[config.mk]
export PLATFORM = asap7
export DESIGN_NAME = dbg_scan_sched_flat
export DESIGN_NICKNAME = d
export VERILOG_FILES = /design/src/rtl/dbg_scan_sched_if.sv /design/src/rtl/dbg_scan_sched.sv /design/src/flat_wrapper.sv
export SDC_FILE = /design/constraint.sdc
export NUM_CORES = 1
export LEC_CHECK = 0
export BUFFER_PORTS_ARGS = -buffer_cell BUFx2_ASAP7_75t_R
export CORE_AREA = 2 2 14.5 11
export CORNER = WC
export DETAILED_ROUTE_END_ITERATION = 16
export DIE_AREA = 0 0 16.5 13
export HOLD_SLACK_MARGIN = 2.0
export PLACE_DENSITY = 0.84
export SKIP_CTS_REPAIR_TIMING = 1
export SLEW_MARGIN = 20
export SYNTH_ARGS = -nofsm -noshare
export SYNTH_HDL_FRONTEND = slang
export SYNTH_SLANG_ARGS = --single-unit
[constraint.sdc]
# times in ps, capacitances in fF
create_clock -name clk -period 1310 [get_ports clk]
set_input_delay 0 -clock clk [delete_from_list [all_inputs] [get_ports clk]]
set_output_delay 0 -clock clk [all_outputs]
set_load 1 [all_outputs]
[src/rtl/dbg_scan_sched_if.sv]
// Shared debug read port between the display scan scheduler and the debug sources.
interface dbg_scan_sched_if;
    logic        rd_req;
    logic [1:0]  rd_src;
    logic [5:0]  rd_addr;
    logic        rd_ack;
    logic [31:0] rd_data;

    modport master (output rd_req, rd_src, rd_addr, input rd_ack, rd_data);
    modport slave  (input rd_req, rd_src, rd_addr, output rd_ack, rd_data);
endinterface

[src/rtl/dbg_scan_sched.sv]
// Debug display scan scheduler: walks one debug source per scan tick and latches
// each read word (or a separator / timeout marker) for the 7-segment driver.
module dbg_scan_sched #(
    parameter int FAST_BIT    = 25,
    parameter int SLOW_BIT    = 27,
    parameter int ROM_DEPTH   = 12,
    parameter int RF_DEPTH    = 8,
    parameter int ALU_DEPTH   = 4,
    parameter int DM_DEPTH    = 16,
    parameter int ACK_TIMEOUT = 15
) (
    input  logic                   clk,
    input  logic                   rstn,
    input  logic [3:0]             src_sel,
    input  logic                   slow,
    input  logic                   freeze,
    input  logic                   step,
    dbg_scan_sched_if.master       rd,
    output logic [31:0]            disp_data,
    output logic                   disp_valid,
    output logic [5:0]             cur_addr,
    output logic                   timeout_err
);

    localparam int WAIT_W = (ACK_TIMEOUT > 1) ? $clog2(ACK_TIMEOUT) : 1;
    localparam logic [WAIT_W-1:0] WAIT_LAST = WAIT_W'(ACK_TIMEOUT - 1);

    typedef enum logic {ST_IDLE, ST_REQ} state_t;

    state_t              state_reg;
    logic [SLOW_BIT:0]   div_reg;
    logic                tick_q_reg;
    logic                step_q_reg;
    logic [5:0]          addr_reg;
    logic [3:0]          src_q_reg;
    logic [WAIT_W-1:0]   wait_reg;
    logic                rd_req_reg;
    logic [1:0]          rd_src_reg;
    logic [5:0]          rd_addr_reg;
    logic [31:0]         disp_data_reg;
    logic                disp_valid_reg;
    logic                timeout_err_reg;

    logic                tick_bit;
    logic                tick;
    logic                step_pulse;
    logic                go;
    logic                src_valid;
    logic [5:0]          depth;
    logic [1:0]          src_enc;

    assign tick_bit   = slow ? div_reg[SLOW_BIT] : div_reg[FAST_BIT];
    assign tick       = tick_bit & ~tick_q_reg;
    assign step_pulse = step & ~step_q_reg;
    assign go         = (tick & ~freeze) | step_pulse;
    assign src_valid  = ($countones(src_q_reg) == 1);

    always_comb begin
        depth   = '0;
        src_enc = 2'd0;
        case (src_q_reg)
            4'b1000: begin depth = 6'(ROM_DEPTH); src_enc = 2'd3; end
            4'b0100: begin depth = 6'(RF_DEPTH);  src_enc = 2'd2; end
            4'b0010: begin depth = 6'(ALU_DEPTH); src_enc = 2'd1; end
            4'b0001: begin depth = 6'(DM_DEPTH);  src_enc = 2'd0; end
            default: begin depth = '0;            src_enc = 2'd0; end
        endcase
    end

    always_ff @(posedge clk or negedge rstn) begin
        if (!rstn) begin
            state_reg       <= ST_IDLE;
            div_reg         <= '0;
            tick_q_reg      <= 1'b0;
            step_q_reg      <= 1'b0;
            addr_reg        <= '0;
            src_q_reg       <= '0;
            wait_reg        <= '0;
            rd_req_reg      <= 1'b0;
            rd_src_reg      <= '0;
            rd_addr_reg     <= '0;
            disp_data_reg   <= '0;
            disp_valid_reg  <= 1'b0;
            timeout_err_reg <= 1'b0;
        end else begin
            div_reg        <= div_reg + 1'b1;
            tick_q_reg     <= tick_bit;
            step_q_reg     <= step;
            disp_valid_reg <= 1'b0;
            case (state_reg)
                ST_IDLE: begin
                    // A source change owns this cycle; any coincident go is dropped.
                    if (src_sel != src_q_reg) begin
                        src_q_reg      <= src_sel;
                        addr_reg       <= '0;
                        disp_data_reg  <= '0;
                        disp_valid_reg <= 1'b1;
                    end else if (go) begin
                        if (!src_valid) begin
                            disp_data_reg <= '0;
                        end else if (addr_reg == depth) begin
                            disp_data_reg  <= 32'hFFFF_FFFF;
                            disp_valid_reg <= 1'b1;
                            addr_reg       <= '0;
                        end else begin
                            rd_req_reg  <= 1'b1;
                            rd_src_reg  <= src_enc;
                            rd_addr_reg <= addr_reg;
                            wait_reg    <= '0;
                            state_reg   <= ST_REQ;
                        end
                    end
                end
                ST_REQ: begin
                    // Ack is checked first so a last-cycle ack still delivers data.
                    if (rd.rd_ack) begin
                        disp_data_reg  <= rd.rd_data;
                        disp_valid_reg <= 1'b1;
                        addr_reg       <= addr_reg + 1'b1;
                        rd_req_reg     <= 1'b0;
                        state_reg      <= ST_IDLE;
                    end else if (wait_reg == WAIT_LAST) begin
                        disp_data_reg   <= 32'hDEAD_DEAD;
                        disp_valid_reg  <= 1'b1;
                        timeout_err_reg <= 1'b1;
                        addr_reg        <= addr_reg + 1'b1;
                        rd_req_reg      <= 1'b0;
                        state_reg       <= ST_IDLE;
                    end else begin
                        wait_reg <= wait_reg + 1'b1;
                    end
                end
                default: state_reg <= ST_IDLE;
            endcase
        end
    end

    assign rd.rd_req   = rd_req_reg;
    assign rd.rd_src   = rd_src_reg;
    assign rd.rd_addr  = rd_addr_reg;
    assign disp_data   = disp_data_reg;
    assign disp_valid  = disp_valid_reg;
    assign cur_addr    = addr_reg;
    assign timeout_err = timeout_err_reg;

endmodule

[src/flat_wrapper.sv]
// flat-port wrapper written by rule: the top's interface ports become plain ports
module dbg_scan_sched_flat 
#(
    parameter int FAST_BIT    = 25,
    parameter int SLOW_BIT    = 27,
    parameter int ROM_DEPTH   = 12,
    parameter int RF_DEPTH    = 8,
    parameter int ALU_DEPTH   = 4,
    parameter int DM_DEPTH    = 16,
    parameter int ACK_TIMEOUT = 15
)
  (clk, rstn, src_sel, slow, freeze, step, disp_data, disp_valid, cur_addr, timeout_err, rd_rd_req, rd_rd_src, rd_rd_addr, rd_rd_ack, rd_rd_data);
  dbg_scan_sched_if rd_i ();
  input  logic clk;
  input  logic rstn;
  input  logic [3:0] src_sel;
  input  logic slow;
  input  logic freeze;
  input  logic step;
  output logic [31:0] disp_data;
  output logic disp_valid;
  output logic [5:0] cur_addr;
  output logic timeout_err;
  output wire logic [$bits(rd_i.rd_req)-1:0] rd_rd_req;
  output wire logic [$bits(rd_i.rd_src)-1:0] rd_rd_src;
  output wire logic [$bits(rd_i.rd_addr)-1:0] rd_rd_addr;
  input wire logic [$bits(rd_i.rd_ack)-1:0] rd_rd_ack;
  input wire logic [$bits(rd_i.rd_data)-1:0] rd_rd_data;
  assign rd_rd_req = rd_i.rd_req;
  assign rd_rd_src = rd_i.rd_src;
  assign rd_rd_addr = rd_i.rd_addr;
  assign rd_i.rd_ack = rd_rd_ack;
  assign rd_i.rd_data = rd_rd_data;
  dbg_scan_sched #(.FAST_BIT(FAST_BIT), .SLOW_BIT(SLOW_BIT), .ROM_DEPTH(ROM_DEPTH), .RF_DEPTH(RF_DEPTH), .ALU_DEPTH(ALU_DEPTH), .DM_DEPTH(DM_DEPTH), .ACK_TIMEOUT(ACK_TIMEOUT)) u_core (.clk(clk), .rstn(rstn), .src_sel(src_sel), .slow(slow), .freeze(freeze), .step(step), .rd(rd_i), .disp_data(disp_data), .disp_valid(disp_valid), .cur_addr(cur_addr), .timeout_err(timeout_err));
endmodule
[asap7_excerpts/config.mk]
# Excerpt of asap7/config.mk
# The design's config.mk overrides what is set with ?=.
export DONT_USE_CELLS          = *x1p*_ASAP7* *xp*_ASAP7*
export DONT_USE_CELLS          += SDF* ICG*
export PLACE_DENSITY ?= 0.60
export MIN_ROUTING_LAYER       ?= M2
export MIN_CLK_ROUTING_LAYER   ?= M4
export MAX_ROUTING_LAYER       ?= M7
[asap7_excerpts/tech.lef]
# Excerpt of asap7/lef/asap7_tech_1x_201209.lef
LAYER M1
  TYPE ROUTING ;
  DIRECTION VERTICAL ;
  PITCH 0.036 ;
  WIDTH 0.018 ;
END M1
LAYER M2
  TYPE ROUTING ;
  DIRECTION HORIZONTAL ;
  WIDTH 0.018 ;
  PITCH 0.045 0.036 ;
END M2
LAYER M3
  TYPE ROUTING ;
  DIRECTION VERTICAL ;
  PITCH 0.036 ;
  WIDTH 0.018 ;
END M3
LAYER M4
  TYPE ROUTING ;
  DIRECTION HORIZONTAL ;
  PITCH 0.048 ;
  WIDTH 0.024 ;
END M4
LAYER M5
  TYPE ROUTING ;
  DIRECTION VERTICAL ;
  PITCH 0.048 ;
  WIDTH 0.024 ;
END M5
LAYER M6
  TYPE ROUTING ;
  DIRECTION HORIZONTAL ;
  PITCH 0.064 ;
  WIDTH 0.032 ;
END M6
LAYER M7
  TYPE ROUTING ;
  DIRECTION VERTICAL ;
  PITCH 0.064 ;
  WIDTH 0.032 ;
  TYPE ROUTING ;
  DIRECTION VERTICAL ;
END M7
# Excerpt of asap7/lef/asap7sc7p5t_28_R_1x_220121a.lef
SITE asap7sc7p5t
  CLASS CORE ;
  SIZE 0.054 BY 0.270 ;
END asap7sc7p5t
[asap7_excerpts/setRC.tcl]
# Excerpt of asap7/setRC.tcl
# kohm/um and fF/um, for estimates until the routed wires are extracted.
set_layer_rc -layer M2 -resistance 4.62311E-02 -capacitance 1.84542E-01
set_layer_rc -layer M3 -resistance 3.63251E-02 -capacitance 1.53955E-01
set_layer_rc -layer M4 -resistance 2.03083E-02 -capacitance 1.89434E-01
set_layer_rc -layer M5 -resistance 1.93005E-02 -capacitance 1.71593E-01
set_layer_rc -layer M6 -resistance 1.18619E-02 -capacitance 1.76146E-01
set_layer_rc -layer M7 -resistance 1.25311E-02 -capacitance 1.47030E-01
set_wire_rc -signal -resistance 3.23151E-02 -capacitance 1.73323E-01
set_wire_rc -clock -resistance 5.13971E-02 -capacitance 1.44549E-01
[asap7_excerpts/cells.lib]
/* Excerpt of the cell library that the flow read, with its values unchanged. Cells: for some kinds
   of gate, the type with the most instances after synthesis (run 1). It also covers part of the
   worst setup path after synthesis (run 1). Some of that path's arcs have their delay table, in
   full. Of an arc's conditions, only those that set its delay on the path are kept. The other
   tables are samples, cut to their first index points. All files have the units and conditions of
   the first. Everything else is left out. */
/* asap7/lib/NLDM/asap7sc7p5t_AO_RVT_SS_nldm_211120.lib.gz */
library (asap7sc7p5t_AO_RVT_SS_nldm_211120) {
  delay_model : table_lookup;
  capacitive_load_unit (1,ff);
  leakage_power_unit : "1pW";
  time_unit : "1ps";
  voltage_unit : "1V";
  nom_temperature : 100;
  nom_voltage : 0.63;
  operating_conditions (PVT_0P63V_100C) {
    process : 1;
    temperature : 100;
    voltage : 0.63;
  }
  power_lut_template (power_template_7x7_x1) {
    variable_1 : input_transition_time;
    variable_2 : total_output_net_capacitance;
  }
  cell (AOI22x1_ASAP7_75t_R) {
    area : 0.1458;
    leakage_power () {
      value : 2312.98;
    }
    pin (Y) {
      direction : output;
      function : "(!A1 * !B1) + (!A1 * !B2) + (!A2 * !B1) + (!A2 * !B2)";
      max_capacitance : 46.08;
      internal_power () {
        related_pin : "B2";
        when : "(!A1 * !A2 * B1)";
        rise_power (power_template_7x7_x1) {
          index_1 ("5, 10");
          index_2 ("0.72, 1.44");
          values ( \
            "0.330199, 0.332361", \
            "0.325626, 0.328501" \
          );
        }
      }
    }
    pin (A1) {
      direction : input;
      capacitance : 0.987656;
    }
    pin (A2) {
      direction : input;
      capacitance : 1.12209;
    }
    pin (B1) {
      direction : input;
      capacitance : 0.901128;
    }
    pin (B2) {
      direction : input;
      capacitance : 1.03835;
    }
  }
}
/* asap7/lib/NLDM/asap7sc7p5t_INVBUF_RVT_SS_nldm_220122.lib.gz */
library (asap7sc7p5t_INVBUF_RVT_SS_nldm_211120) {
  lu_table_template (delay_template_7x7_x1) {
    variable_1 : input_net_transition;
    variable_2 : total_output_net_capacitance;
  }
  cell (BUFx2_ASAP7_75t_R) {
    area : 0.0729;
    leakage_power () {
      value : 1885.9;
    }
    pin (Y) {
      direction : output;
      function : "A";
      max_capacitance : 92.16;
    }
    pin (A) {
      direction : input;
      capacitance : 0.5065;
    }
  }
  cell (BUFx3_ASAP7_75t_R) {
    area : 0.08748;
    pin (Y) {
      direction : output;
      function : "A";
      max_capacitance : 92.16;
      timing () {
        related_pin : "A";
        timing_sense : positive_unate;
        timing_type : combinational;
        cell_fall (delay_template_7x7_x1) {
          index_1 ("5, 10, 20, 40, 80, 160, 320");
          index_2 ("1.44, 2.88, 5.76, 11.52, 23.04, 46.08, 92.16");
          values ( \
            "24.8193, 28.1881, 33.8516, 43.8214, 62.7618, 100.097, 174.548", \
            "26.432, 29.8185, 35.4588, 45.4512, 64.3912, 101.754, 176.216", \
            "30.0864, 33.4763, 39.1304, 49.1311, 68.0859, 105.434, 179.877", \
            "37.0392, 40.4033, 46.0787, 56.0753, 74.8951, 112.239, 186.67", \
            "47.6339, 51.3206, 57.2445, 67.4644, 86.3942, 123.388, 197.774", \
            "61.529, 65.5229, 72.0153, 82.5057, 101.724, 138.992, 212.794", \
            "79.2514, 83.8899, 91.0093, 102.165, 121.673, 158.937, 233.361" \
          );
        }
      }
    }
    pin (A) {
      direction : input;
      capacitance : 0.587707;
    }
  }
  cell (INVx1_ASAP7_75t_R) {
    area : 0.04374;
    leakage_power () {
      value : 707.158;
    }
    pin (Y) {
      direction : output;
      function : "!A";
      max_capacitance : 46.08;
    }
    pin (A) {
      direction : input;
      capacitance : 0.578766;
    }
  }
}
/* asap7/lib/NLDM/asap7sc7p5t_SEQ_RVT_SS_nldm_220123.lib */
library (asap7sc7p5t_SEQ_RVT_SS_nldm_220123) {
  power_lut_template (passive_power_template_7x1) {
    variable_1 : input_transition_time;
  }
  cell (DFFASRHQNx1_ASAP7_75t_R) {
    area : 0.37908;
    leakage_power () {
      value : 4004.39;
    }
    pin (QN) {
      direction : output;
      function : "IQN";
      max_capacitance : 46.08;
    }
    pin (CLK) {
      direction : input;
      capacitance : 0.433982;
      internal_power () {
        when : "(!D * !RESETN * !SETN * !QN)";
        rise_power (passive_power_template_7x1) {
          index_1 ("5, 10");
          values ( \
            "0.212268, 0.210696" \
          );
        }
      }
    }
    pin (D) {
      direction : input;
      capacitance : 0.527811;
    }
    pin (RESETN) {
      direction : input;
      capacitance : 0.704025;
    }
    pin (SETN) {
      direction : input;
      capacitance : 1.02641;
    }
    ff (IQN,IQNN) {
      clear : "!SETN";
      clocked_on : "CLK";
      next_state : "!D";
      preset : "!RESETN";
    }
  }
}
/* asap7/lib/NLDM/asap7sc7p5t_SIMPLE_RVT_SS_nldm_211120.lib.gz */
library (asap7sc7p5t_SIMPLE_RVT_SS_nldm_211120) {
  lu_table_template (delay_template_7x7_x1) {
    variable_1 : input_net_transition;
    variable_2 : total_output_net_capacitance;
  }
  cell (NAND2x1_ASAP7_75t_R) {
    area : 0.08748;
    leakage_power () {
      value : 1019.9;
    }
    pin (Y) {
      direction : output;
      function : "(!A) + (!B)";
      max_capacitance : 46.08;
    }
    pin (A) {
      direction : input;
      capacitance : 0.924899;
    }
    pin (B) {
      direction : input;
      capacitance : 0.924444;
    }
  }
  cell (OR4x1_ASAP7_75t_R) {
    area : 0.10206;
    pin (Y) {
      direction : output;
      function : "(A) + (B) + (C) + (D)";
      max_capacitance : 46.08;
      timing () {
        related_pin : "D";
        timing_sense : positive_unate;
        timing_type : combinational;
        cell_fall (delay_template_7x7_x1) {
          index_1 ("5, 10, 20, 40, 80, 160, 320");
          index_2 ("0.72, 1.44, 2.88, 5.76, 11.52, 23.04, 46.08");
          values ( \
            "56.8821, 63.1783, 73.3117, 90.016, 119.582, 175.923, 287.422", \
            "57.9101, 64.2198, 74.318, 91.0416, 120.609, 176.954, 288.462", \
            "59.705, 66.0229, 76.118, 92.8381, 122.403, 178.752, 290.258", \
            "62.8918, 69.2171, 79.3043, 96.0238, 125.631, 181.93, 293.455", \
            "68.3739, 74.7798, 84.9038, 101.72, 131.353, 187.615, 299.114", \
            "75.2236, 81.9544, 92.5313, 109.861, 140.027, 196.596, 308.073", \
            "85.4376, 92.6479, 103.887, 121.816, 152.666, 209.758, 321.758" \
          );
        }
      }
    }
    pin (A) {
      direction : input;
      capacitance : 0.553988;
    }
    pin (B) {
      direction : input;
      capacitance : 0.50988;
    }
    pin (C) {
      direction : input;
      capacitance : 0.505853;
    }
    pin (D) {
      direction : input;
      capacitance : 0.524946;
    }
  }
  cell (XOR2x2_ASAP7_75t_R) {
    area : 0.16038;
    pin (Y) {
      direction : output;
      function : "(A * !B) + (!A * B)";
      max_capacitance : 92.16;
      timing () {
        related_pin : "B";
        timing_sense : negative_unate;
        timing_type : combinational;
        when : "A";
        cell_rise (delay_template_7x7_x1) {
          index_1 ("5, 10, 20, 40, 80, 160, 320");
          index_2 ("1.44, 2.88, 5.76, 11.52, 23.04, 46.08, 92.16");
          values ( \
            "48.0497, 54.0224, 64.3337, 83.3886, 120.534, 194.388, 341.919", \
            "49.7618, 55.7399, 66.0487, 85.1053, 122.241, 196.098, 343.629", \
            "53.2917, 59.2748, 69.5745, 88.6406, 125.774, 199.636, 347.158", \
            "59.9333, 65.8999, 76.2168, 95.2754, 132.416, 206.286, 353.81", \
            "69.838, 75.7896, 86.1243, 105.15, 142.285, 216.159, 363.678", \
            "83.8464, 89.8655, 100.182, 119.226, 156.364, 230.307, 377.755", \
            "102.934, 108.948, 119.326, 138.453, 175.631, 249.431, 397.015" \
          );
        }
      }
    }
    pin (A) {
      direction : input;
      capacitance : 0.847255;
    }
    pin (B) {
      direction : input;
      capacitance : 0.901156;
    }
  }
}
Word-level counts from Yosys, hierarchy flattened
Cells that the tools add are included.
{"block": "word_totals", "latch_bits": 0, "ram_bits": 0, "output_inout_bits": 49, "regBits": 88, "memories": 0, "romBits": 0}
{"block": "classes", "eq_ne": 19, "n_mul": 0, "order_cmp": 0, "n_div": 0, "n_addsub": 6, "reduce_logical": 7, "bitwise_logic": 11, "shift": 0, "n_mux": 45}
{"op": "$mux W32", "n": 6}
{"op": "$pmux W32 S2", "n": 1}
{"op": "$mux W6", "n": 6}
{"op": "$add A32 B32 Y32", "n": 1}
{"op": "$eq A32 B2 Y1 const B", "n": 1}
{"op": "$add A28 B1 Y28 const B", "n": 1}
{"op": "$mux W4", "n": 6}
{"op": "$pmux W5 S4", "n": 1}
{"op": "$mux W1", "n": 19}
{"op": "$pmux W6 S2", "n": 1}
{"op": "$reduce_and A5 Y1", "n": 2}
{"op": "$ne A3 B1 Y1 const B", "n": 3}
{"op": "$eq A4 B4 Y1 const B", "n": 2}
{"op": "$ne A2 B2 Y1 const B", "n": 4}
{"op": "$pmux W4 S2", "n": 1}
{"op": "$not A1 Y1", "n": 7}
{"op": "$add A6 B1 Y6 const B", "n": 1}
{"op": "$eq A6 B5 Y1", "n": 1}
{"op": "$pmux W1 S2", "n": 3}
{"op": "$pmux W2 S3", "n": 1}
{"op": "$reduce_and A3 Y1", "n": 2}
{"op": "$reduce_and A6 Y1", "n": 1}
{"op": "$add A1 B1 Y2", "n": 2}
{"op": "$add A4 B1 Y4 const B", "n": 1}
{"op": "11 further kinds", "n": 14}

Longest topological paths before layout
Gate-level depths: netlist (run 1).
{"block": "depth", "ltp_word": 8, "depth_mapped": 9, "ltp_nobuf": 6}

Worst setup path before layout (run 1)
OpenSTA, ideal clock, no wires.
{"block": "synth_timing", "path_kind": "reg-to-reg", "start": "register u_core.div_reg[0]", "end": "register u_core.div_reg[27]", "stages_incl_launch_ff": 8, "slack_ps": 743.1, "arrival_time_ps": 532.6, "required_ps": 1275.8, "path_buffers": 1, "synth_period_minus_slack_ps": 566.9, "path_cell_list": "DFFASRHQNx1 -> OR5x1 -> OR4x1 -> BUFx3 -> OR3x1 -> OR4x1 -> OR3x1 -> XOR2x2"}
{"block": "synth_between", "elab_chain_cells": 1}
{"element": "start, declared", "line": "dbg_scan_sched.sv:31", "rtl": "logic [SLOW_BIT:0] div_reg;"}
{"element": "start signal, assigned", "line": "dbg_scan_sched.sv:86", "rtl": "div_reg <= div_reg + 1'b1;"}
{"element": "$add A28 B1 Y28", "line": "dbg_scan_sched.sv:86"}
Every way passes these cells.
A chain may end at the register's enable or synchronous reset.

Final worst setup path (run 1)
{"block": "layout_timing", "start": "register u_core.state_reg", "end": "register u_core.disp_data_reg[6] (netlist: u_core.disp_data[6])"}
{"block": "layout_between", "elab_chain_cells": 3, "word_cells_on_any_way": 6}
{"element": "start, declared", "line": "dbg_scan_sched.sv:30", "rtl": "state_t state_reg;"}
{"element": "start signal, assigned", "line": "dbg_scan_sched.sv:72", "rtl": "state_reg <= ST_IDLE;"}
{"element": "start signal, assigned", "line": "dbg_scan_sched.sv:110", "rtl": "state_reg <= ST_REQ;"}
{"element": "start signal, assigned", "line": "dbg_scan_sched.sv:121", "rtl": "state_reg <= ST_IDLE;"}
{"element": "$not A1 Y1 (no source line)"}
{"element": "$ne A4 B4 Y1 (no source line) or $ne A3 B1 Y1 (tied branches)"}
{"element": "$reduce_and A3 Y1 (no source line)"}
{"element": "end signal, assigned", "line": "dbg_scan_sched.sv:117", "rtl": "disp_data_reg <= rd.rd_data;"}
{"element": "end, declared", "line": "dbg_scan_sched.sv:40", "rtl": "logic [31:0] disp_data_reg;"}
Several ways; a longest one is shown, not always the timed one.

Cells and area after synthesis (run 1), for the excerpt's cell types
{"lib_cell": "DFFASRHQNx1", "n": 88, "area_um2": 33.359}
{"lib_cell": "INVx1", "n": 80, "area_um2": 3.499}
{"lib_cell": "AOI22x1", "n": 33, "area_um2": 4.811}
{"lib_cell": "NAND2x1", "n": 25, "area_um2": 2.187}
{"lib_cell": "BUFx2", "n": 22, "area_um2": 1.604}
{"lib_cell": "XOR2x2", "n": 20, "area_um2": 3.208}
{"lib_cell": "OR4x1", "n": 9, "area_um2": 0.919}
{"lib_cell": "BUFx3", "n": 1, "area_um2": 0.087}
{"lib_cell": "types not in the excerpt (17)", "n": 140, "area_um2": 14.536}
{"lib_cell": "all cells", "n": 418, "area_um2": 64.210}

Worst setup path after synthesis (run 1), arc by arc
OpenSTA, ideal clock, no wires.
{"block": "synth_path_start", "path_kind": "reg-to-reg", "launch_clk_at_ps": 0.0}
{"lib_cell": "DFFASRHQNx1", "pins": "CLK to QN", "edge_in_out": "rise to fall", "in_slew_ps": 0.0, "load_cap_fF": 3.42, "cell_delay_ps": 105.9, "out_arrival_ps": 105.9}
{"lib_cell": "OR5x1", "pins": "A to Y", "edge_in_out": "fall to fall", "in_slew_ps": 65.1, "load_cap_fF": 2.78, "cell_delay_ps": 88.6, "out_arrival_ps": 194.5}
{"lib_cell": "OR4x1", "pins": "C to Y", "edge_in_out": "fall to fall", "in_slew_ps": 48.3, "load_cap_fF": 0.59, "cell_delay_ps": 62.3, "out_arrival_ps": 256.8}
{"lib_cell": "BUFx3", "pins": "A to Y", "edge_in_out": "fall to fall", "in_slew_ps": 21.7, "load_cap_fF": 4.83, "cell_delay_ps": 37.9, "out_arrival_ps": 294.7}
{"lib_cell": "OR3x1", "pins": "A to Y", "edge_in_out": "fall to fall", "in_slew_ps": 23.5, "load_cap_fF": 2.80, "cell_delay_ps": 58.3, "out_arrival_ps": 353.0}
{"lib_cell": "OR4x1", "pins": "D to Y", "edge_in_out": "fall to fall", "in_slew_ps": 39.1, "load_cap_fF": 2.16, "cell_delay_ps": 74.1, "out_arrival_ps": 427.1}
{"lib_cell": "OR3x1", "pins": "C to Y", "edge_in_out": "fall to fall", "in_slew_ps": 37.6, "load_cap_fF": 1.33, "cell_delay_ps": 54.2, "out_arrival_ps": 481.3}
{"lib_cell": "XOR2x2", "pins": "B to Y", "edge_in_out": "fall to rise", "in_slew_ps": 25.5, "load_cap_fF": 0.53, "cell_delay_ps": 51.3, "out_arrival_ps": 532.6}
{"block": "synth_path_end", "arrival_time_ps": 532.6, "required_ps": 1275.8, "slack_ps": 743.1}

==> results of run 1 <==
final cells by class:
| class | count | area (sq um) | area share (%) |
|---|---|---|---|
| Tap cell | 64 | 1.866 | 2.177 |
| Sequential cell | 88 | 33.36 | 38.91 |
| Timing Repair Buffer | 211 | 15.85 | 18.49 |
| Clock inverter | 2 | 0.1604 | 0.1871 |
| Inverter | 80 | 3.499 | 4.082 |
| Multi-Input combinational cell | 226 | 25.63 | 29.90 |
| Clock buffer | 13 | 1.516 | 1.769 |
| Tie cell | 88 | 3.849 | 4.490 |
critical path, cell delays in order (launching register included):
cell,delay (ps)
DFFASRHQNx1,92
BUFx2,106
NOR2x1,54
NAND2x1,68
OAI21x1,44
AO21x2,76
BUFx2,116
AOI22x1,48
cell families after synthesis:
| kind of cell | after synthesis |
|---|---|
| compound gates | 105 |
| xor+xnor | 30 |
| buf+inv | 103 |
| flops | 88 |
| other cells | 1 |
| simple gates | 91 |
Yosys cell counts, types with 2 or more instances:
master	instances	area share, %
AND3x1	5	0.68
XOR2x2	20	5.0
NOR2x1	3	0.41
DFFASRHQNx1	88	52
OR5x1	3	0.54
AND2x2	17	2.3
OA21x2	13	2.1
AND5x1	3	0.54
BUFx2	22	2.5
AO211x2	2	0.73
AOI21x1	6	1.1
AOI22x1	33	7.5
AO21x1	29	4.0
OR2x2	10	1.4
XNOR2x2	10	2.5
INVx1	80	5.4
OR4x1	9	1.4
OAI21x1	19	3.5
NAND2x1	25	3.4
OR3x1	16	2.2
final timing paths:
path | end | slack (ps) | depth (start not counted) | start
min reg2reg | u_core.disp_data[17] | 82 | 1 | u_core.disp_data[17]
max in group asynchronous | u_core.wait_reg[1] | 1096 | 7 | rstn
min | u_core.div_reg[4] | 7 | 5 | rstn
max | u_core.disp_data[6] | 648 | 7 | u_core.state_reg
min in group clk | u_core.disp_data[14] | 10 | 6 | rd_rd_data[14]
max reg2reg | u_core.disp_data[6] | 648 | 7 | u_core.state_reg
power breakdown:
part | switching, mW | internal (mW) | leakage (nW)
logic | 0.0116 | 0.0124 | 757
clock network | 0.0201 | 0.0168 | 28.2
registers | 0.00328 | 0.0444 | 181
total | 0.0350 | 0.0735 | 966
routing by layer:
| layer | vias up | share of wire, % | global-route usage (%) | wire length, um |
|---|---|---|---|---|
| M7 | - | 0 | 0 | 0 |
| M6 | 0 | 0.067 | 0 | 1 |
| M5 | 5 | 6.1 | 2.626 | 92 |
| M4 | 84 | 13 | 3.418 | 190 |
| M3 | 402 | 51 | 14.26 | 768 |
| M2 | 2689 | 30 | 15.54 | 451 |
| M1 | 1837 | - | - | - |
==> results.sh, run 1 <==
export IMPL_async_flop_share_pct=100.0
export IMPL_ys_types=25
export IMPL_cp_required_ps=1369
export IMPL_cp_max_fo=33
export IMPL_synthToLayoutAreaGrowth_pct=33.52
export IMPL_synth_compound_area_share_pct=19.53
export IMPL_finalClockSkew_ps=7.193
export IMPL_diodes=0
export IMPL_min_period_ps=661.9
export IMPL_hold_violations=0
export IMPL_htree_levels=3
export IMPL_pre_cts_slack_ps=681.8
export IMPL_clkTransAtPathRegs_ps=38
export IMPL_p_total_uw=109.5
export IMPL_fin_ws_ps=648.1
export IMPL_synthSimpleGateAreaFrac_pct=12.87
export IMPL_ys_flop_type="DFFASRHQNx1"
export IMPL_via_per_inst=6.499
export IMPL_drive_above_1_share_pct=42.51
export IMPL_rsz0062_at_grt="false"
export IMPL_syn_inst=418
export IMPL_design_area_sq_um=85.73
export IMPL_synthXorXnorAreaFrac_pct=7.493
export IMPL_ios=91
export IMPL_grt_max_degree=66
export IMPL_finalSetupViolations=0
export IMPL_core_sq_um=107.3
export IMPL_synth_seq_area_share_pct=51.95
export IMPL_peakVddDrop_mv=0.4580
export IMPL_grt_pass1_wl_um=2009
export IMPL_clk_path_buf_depth=2
export IMPL_worstPathArrival_ps=721
export IMPL_outcome="completed"
export IMPL_cts_root_buffer="BUFx4"
export IMPL_synth_area_sq_um=64.21
export IMPL_utilization_pct=79.89
export IMPL_placed_area_sq_um=75.09
export IMPL_maxCapViolCount=0
export IMPL_worstMarginPinSlew_ps=248.5
export IMPL_first_pass_iters=4
export IMPL_slew_headroom_pct=22.34
export IMPL_grt_overflow=0
export IMPL_numCtsBuffers=9
export IMPL_holdWs_ps=6.934
export IMPL_final_antenna_net_count=0
export IMPL_syn_area_per_cell_sq_um=0.1536
export IMPL_synth_comb_area_leader="compound AO/OA/AOI/OAI gates"
export IMPL_fp_dieArea_sq_um=214.5
export IMPL_initial_core_util_pct=59.84
export IMPL_dp_hpwl_um=975.6
export IMPL_largest_reg_flops=32
export IMPL_ys_seq_elements=88
export IMPL_hold_class="in2async"
export IMPL_ys_warn_count=1
export IMPL_p_leak_nw=965.6
export IMPL_cts_tree="done"
export IMPL_cp_start_kind="register"
export IMPL_portBuffers=90
export IMPL_synth_fa_ha_area_share_pct=0
export IMPL_nFillCells=430
export IMPL_setup_tns_ps=0
export IMPL_drt_iter0_markers=189
export IMPL_wire_per_inst_um=1.947
export IMPL_final_common_cell="BUFx2"
export IMPL_end_kind="register"
export IMPL_fin_crit_sh_pct=50.53
export IMPL_routabilityCongestion=0.5329
export IMPL_path_class="reg2reg"
export IMPL_drc=0
export IMPL_num_rows=32
export IMPL_die_w_um=16.50
export IMPL_cellPowerDensity_nw_per_um2=1277
export IMPL_report_final_slew_viol_count=0
export IMPL_clkLatencyLatePin_ps=95
export IMPL_cts_sinks=88
export IMPL_wl_um=1503
export IMPL_nets=746
export IMPL_grt_pass1_vias=4044
export IMPL_fin_cells=772
export IMPL_max_freq_ghz=1.511
export IMPL_final_cell_mix="BUFx2, DFFASRHQNx1, TIEHIx1"
export IMPL_die_h_um=13
export IMPL_vias=5017
export IMPL_place_inst=640
export IMPL_grt_use_total_pct=7.293
Note: power is estimated with default switching activity, not from simulation.
==> run 2: changes to the inputs <==
Settings changed: CORE_AREA 2 2 14.5 11 to 2 2 14.8 11.2, DIE_AREA 0 0 16.5 13 to 0 0 16.8 13.2, PLACE_DENSITY 0.84 to 0.81.
Clock period 1310 ps to 684 ps, I/O delays scaled along.
==> run 2 against run 1 <==
Final area is 0.97% higher. Flip-flop and latch count stayed put. Combinational power rose by 90%. Highest routed layer is now M7. Register-to-register slack worse by 570 ps. Sequential power is 91% higher. Power up 91%. Routed wire length is essentially flat. Die area is 3.4% higher.
==> results.sh, run 2 (same netlist as run 1, synthesis figures left out) <==
export IMPL_pre_cts_slack_ps=90.06
export IMPL_numCtsBuffers=9
export IMPL_path_class="reg2reg"
export IMPL_synthToLayoutAreaGrowth_pct=34.81
export IMPL_vias=5015
export IMPL_portBuffers=90
export IMPL_num_rows=33
export IMPL_dp_hpwl_um=950.1
export IMPL_p_leak_nw=978.5
export IMPL_die_h_um=13.20
export IMPL_grt_pass1_wl_um=2025
export IMPL_clkTransAtPathRegs_ps=43
export IMPL_htree_levels=3
export IMPL_place_inst=642
export IMPL_end_kind="register"
export IMPL_rr_worst_depth=6
export IMPL_via_per_inst=6.356
export IMPL_placed_area_sq_um=75.23
export IMPL_slew_headroom_pct=33.73
export IMPL_rsz0062_at_grt="false"
export IMPL_fin_ws_ps=74.21
export IMPL_ios=91
export IMPL_clk_path_buf_depth=2
export IMPL_drt_iter0_markers=118
export IMPL_cts_sinks=88
export IMPL_die_w_um=16.80
export IMPL_max_freq_ghz=1.640
export IMPL_fin_crit_sh_pct=89.15
export IMPL_fp_dieArea_sq_um=221.8
export IMPL_maxCapViolCount=0
export IMPL_design_area_sq_um=86.56
export IMPL_final_cell_mix="BUFx2, DFFASRHQNx1, TIEHIx1"
export IMPL_worstMarginPinSlew_ps=212.1
export IMPL_first_pass_iters=4
export IMPL_cp_required_ps=753
export IMPL_initial_core_util_pct=56.55
export IMPL_path_cells="OR5x1, OR4x1, OR3x1, OR4x1, OR3x1, XOR2x2"
export IMPL_largest_reg_flops=32
export IMPL_finalSetupViolations=0
export IMPL_cp_slowest_cell="DFFASRHQNx1"
export IMPL_drive_above_1_share_pct=43.71
export IMPL_cellPowerDensity_nw_per_um2=2418
export IMPL_utilization_pct=76.23
export IMPL_drc=0
export IMPL_cp_start_kind="register"
export IMPL_nets=760
export IMPL_clkLatencyLatePin_ps=97
export IMPL_grt_use_total_pct=6.909
export IMPL_worstPathArrival_ps=679
export IMPL_grt_max_degree=61
export IMPL_cts_root_buffer="BUFx4"
export IMPL_crit_buf_inv=0
export IMPL_nFillCells=517
export IMPL_peakVddDrop_mv=1.351
export IMPL_cts_tree="done"
export IMPL_setup_tns_ps=0
export IMPL_final_common_cell="BUFx2"
export IMPL_wire_per_inst_um=1.904
export IMPL_hold_violations=0
export IMPL_path_depth=6
export IMPL_routabilityCongestion=0.5398
export IMPL_diodes=0
export IMPL_final_antenna_net_count=0
export IMPL_wl_m3_um=818
export IMPL_slowest_delay_ps=129
export IMPL_holdPathStages=6
export IMPL_report_final_slew_viol_count=0
export IMPL_wl_m2_um=462
export IMPL_crit_family="simple AND/OR/NAND/NOR gates"
export IMPL_finalClockSkew_ps=7.139
export IMPL_wl_m4_um=135
export IMPL_cp_max_fo=7
export IMPL_fin_cells=789
export IMPL_outcome="completed"
export IMPL_grt_overflow=0
export IMPL_hold_class="in2reg"
export IMPL_wl_um=1502
export IMPL_core_sq_um=113.5
export IMPL_min_period_ps=609.8
export IMPL_grt_pass1_vias=4061
[run 2: final timing paths]
path / start / end / slack [ps]
setup / recovery: u_core.div_reg[0] / u_core.div_reg[27] / 74
hold / removal: rd_rd_data[30] / u_core.disp_data[30] / 4
setup reg to reg: u_core.div_reg[0] / u_core.div_reg[27] / 74
hold reg to reg: u_core.disp_data[3] / u_core.disp_data[3] / 82
max in group asynchronous: rstn / u_core.rd.rd_req / 589
min in group asynchronous: rstn / u_core.disp_data[13] / 9
[run 2: per-stage QoR]
stage,power [mW],hold WS (ps)
floorplan,0.1181,-28.25
global placement,0.1310,11.97
detailed placement,0.1316,12.32
CTS,0.2008,-96.77
global route,0.2161,4.488
finish,0.2093,3.547
[run 2: layout make-up]
type,count,area [sq um],share of cell area (%)
clock buffers,11,1.196,1.381
clock inverters,5,0.4811,0.5558
inverters,80,3.499,4.042
multi-input cells,226,25.63,29.61
flip-flops and latches,88,33.36,38.54
well taps,66,1.925,2.223
tie cells,88,3.849,4.447
repair buffers,225,16.62,19.20
[run 2: worst reg2reg max path: stages (launching register included)]
cell         delay [ps]
DFFASRHQNx1         129
OR5x1                97
OR4x1                96
OR3x1                74
OR4x1                78
OR3x1                56
XOR2x2               52
[run 2: routing by layer]
| metal | global-route usage [%] | part of all wire (%) |
|---|---|---|
| M2 | 14.49 | 31 |
| M3 | 14.00 | 54 |
| M6 | 0 | 0 |
| M7 | 0 | 0.27 |
| M5 | 2.775 | 5.4 |
| M4 | 2.524 | 9.0 |
[run 2: power breakdown]
part	switching, mW	leakage (nW)	internal (mW)
clock network	0.0431	28.2	0.0280
registers	0.00618	181	0.0848
logic	0.0222	770	0.0240
total	0.0715	978	0.137
==> run 3: changes to the inputs <==
Settings changed: CTS_BUF_LIST set to BUFx16f_ASAP7_75t_R, MAX_ROUTING_LAYER set to M5.
==> run 3 against run 2 <==
The flow now finishes with violations (negative hold slack). Register-to-register slack gained 9 ps. Sequential share of layout area grew 1.7 points. Sequential power grew 1%.
==> results.sh, run 3 (same netlist as run 1, synthesis figures left out) <==
export IMPL_grt_pass1_wl_um=2038
export IMPL_cts_tree="done"
export IMPL_cp_max_fo=7
export IMPL_crit_start="u_core.div_reg[0]"
export IMPL_slew_headroom_pct=31.99
export IMPL_htree_levels=3
export IMPL_core_sq_um=113.5
export IMPL_worstPathArrival_ps=635
export IMPL_placed_area_sq_um=75.23
export IMPL_via_per_inst=6.353
export IMPL_place_inst=642
export IMPL_cts_root_buffer="BUFx16f"
export IMPL_rsz0062_at_grt="false"
export IMPL_nets=683
export IMPL_drive_above_1_share_pct=37.00
export IMPL_clkLatencyLatePin_ps=68
export IMPL_cp_required_ps=718
export IMPL_synthToLayoutAreaGrowth_pct=29.16
export IMPL_nFillCells=538
export IMPL_dp_hpwl_um=960.4
export IMPL_cts_sinks=88
export IMPL_num_rows=33
export IMPL_max_freq_ghz=1.664
export IMPL_violations="negative hold slack"
export IMPL_final_cell_mix="BUFx2, DFFASRHQNx1, TIEHIx1"
export IMPL_hold_violations=3
export IMPL_final_common_cell="BUFx2"
export IMPL_p_leak_nw=931.9
export IMPL_finalClockSkew_ps=7.044
export IMPL_cp_slowest_cell="DFFASRHQNx1"
export IMPL_die_h_um=13.20
export IMPL_routabilityCongestion=0.5867
export IMPL_design_area_sq_um=82.93
export IMPL_drc=0
export IMPL_rr_startpoint="u_core.div_reg[0]"
export IMPL_wl_m2_um=448
export IMPL_drt_iter0_markers=77
export IMPL_slowest_delay_ps=117
export IMPL_maxCapViolCount=0
export IMPL_ios=91
export IMPL_cellPowerDensity_nw_per_um2=3167
export IMPL_outcome="complete, but fails checks"
export IMPL_grt_use_total_pct=9.244
export IMPL_fin_cells=712
export IMPL_largest_reg_flops=32
export IMPL_holdWs_ps=-1.506
export IMPL_wl_m3_um=730
export IMPL_wl_um=1362
export IMPL_fin_crit_sh_pct=87.87
export IMPL_portBuffers=90
export IMPL_grt_max_degree=61
export IMPL_grt_pass1_vias=4060
export IMPL_clk_path_buf_depth=2
export IMPL_wl_m4_um=102
export IMPL_finalSetupViolations=0
export IMPL_clkTransAtPathRegs_ps=18
export IMPL_worstMarginPinSlew_ps=217.6
export IMPL_grt_overflow=0
export IMPL_numCtsBuffers=9
export IMPL_cp_start_kind="register"
export IMPL_path_cells="OR5x1, OR4x1, OR3x1, OR4x1, OR3x1, XOR2x2"
export IMPL_fp_dieArea_sq_um=221.8
export IMPL_diodes=0
export IMPL_setup_tns_ps=0
export IMPL_min_period_ps=601.1
export IMPL_initial_core_util_pct=56.55
export IMPL_hold_class="in2async"
export IMPL_topRoutingLayerUsed="M5"
export IMPL_p_total_uw=262.6
export IMPL_wire_per_inst_um=1.913
export IMPL_end_kind="register"
export IMPL_path_class="reg2reg"
export IMPL_die_w_um=16.80
export IMPL_report_final_slew_viol_count=0
export IMPL_peakVddDrop_mv=1.806
export IMPL_first_pass_iters=4
export IMPL_final_antenna_net_count=0
export IMPL_vias=4523
[run 3: per-layer routing]
layer	global-route usage [%]	vias up
M7	-	-
M2	14.44	2475
M5	2.956	0
M6	-	0
M4	2.753	79
M3	14.52	257
M1	-	1712
[run 3: final cells by class]
cell class | instances | area [sq um] | area share, %
well taps | 66 | 1.925 | 2.321
repair buffers | 148 | 10.91 | 13.15
tie cells | 88 | 3.849 | 4.641
clock buffers | 9 | 2.887 | 3.481
clock inverters | 7 | 0.8748 | 1.055
multi-input cells | 226 | 25.63 | 30.91
flip-flops and latches | 88 | 33.36 | 40.23
inverters | 80 | 3.499 | 4.219
[run 3: where the power goes]
group | switching, mW | leakage [nW] | internal [mW]
Clock | 0.0526 | 74.7 | 0.0753
Sequential | 0.00602 | 181 | 0.0859
Combinational | 0.0208 | 676 | 0.0210
[run 3: final timing paths]
kind,cells past startpoint,endpoint,slack [ps]
worst max-delay path,6,u_core.div_reg[27],83
worst min-delay path,2,u_core.disp_data[20],-2
worst max register to register,6,u_core.div_reg[27],83
worst min register to register,1,u_core.disp_data[3],82
max in group asynchronous,3,u_core.rd.rd_req,476
min in group clk,3,u_core.tick_q_reg,6
[run 3: per-stage QoR]
step           worst slack, ps  utilization (%)
6_report                 82.94            73.04
5_1_grt                  74.57            73.04
3_3_place_gp             102.2            66.26
2_1_floorplan            117.1                -
4_1_cts                  86.60            69.57
3_5_place_dp             94.39            66.26
[run 3: worst max-delay path: cells and delay by family (launching register included)]
family	cells	cell delay, ps
simple gates	5	396
flops	1	117
xor+xnor	1	53
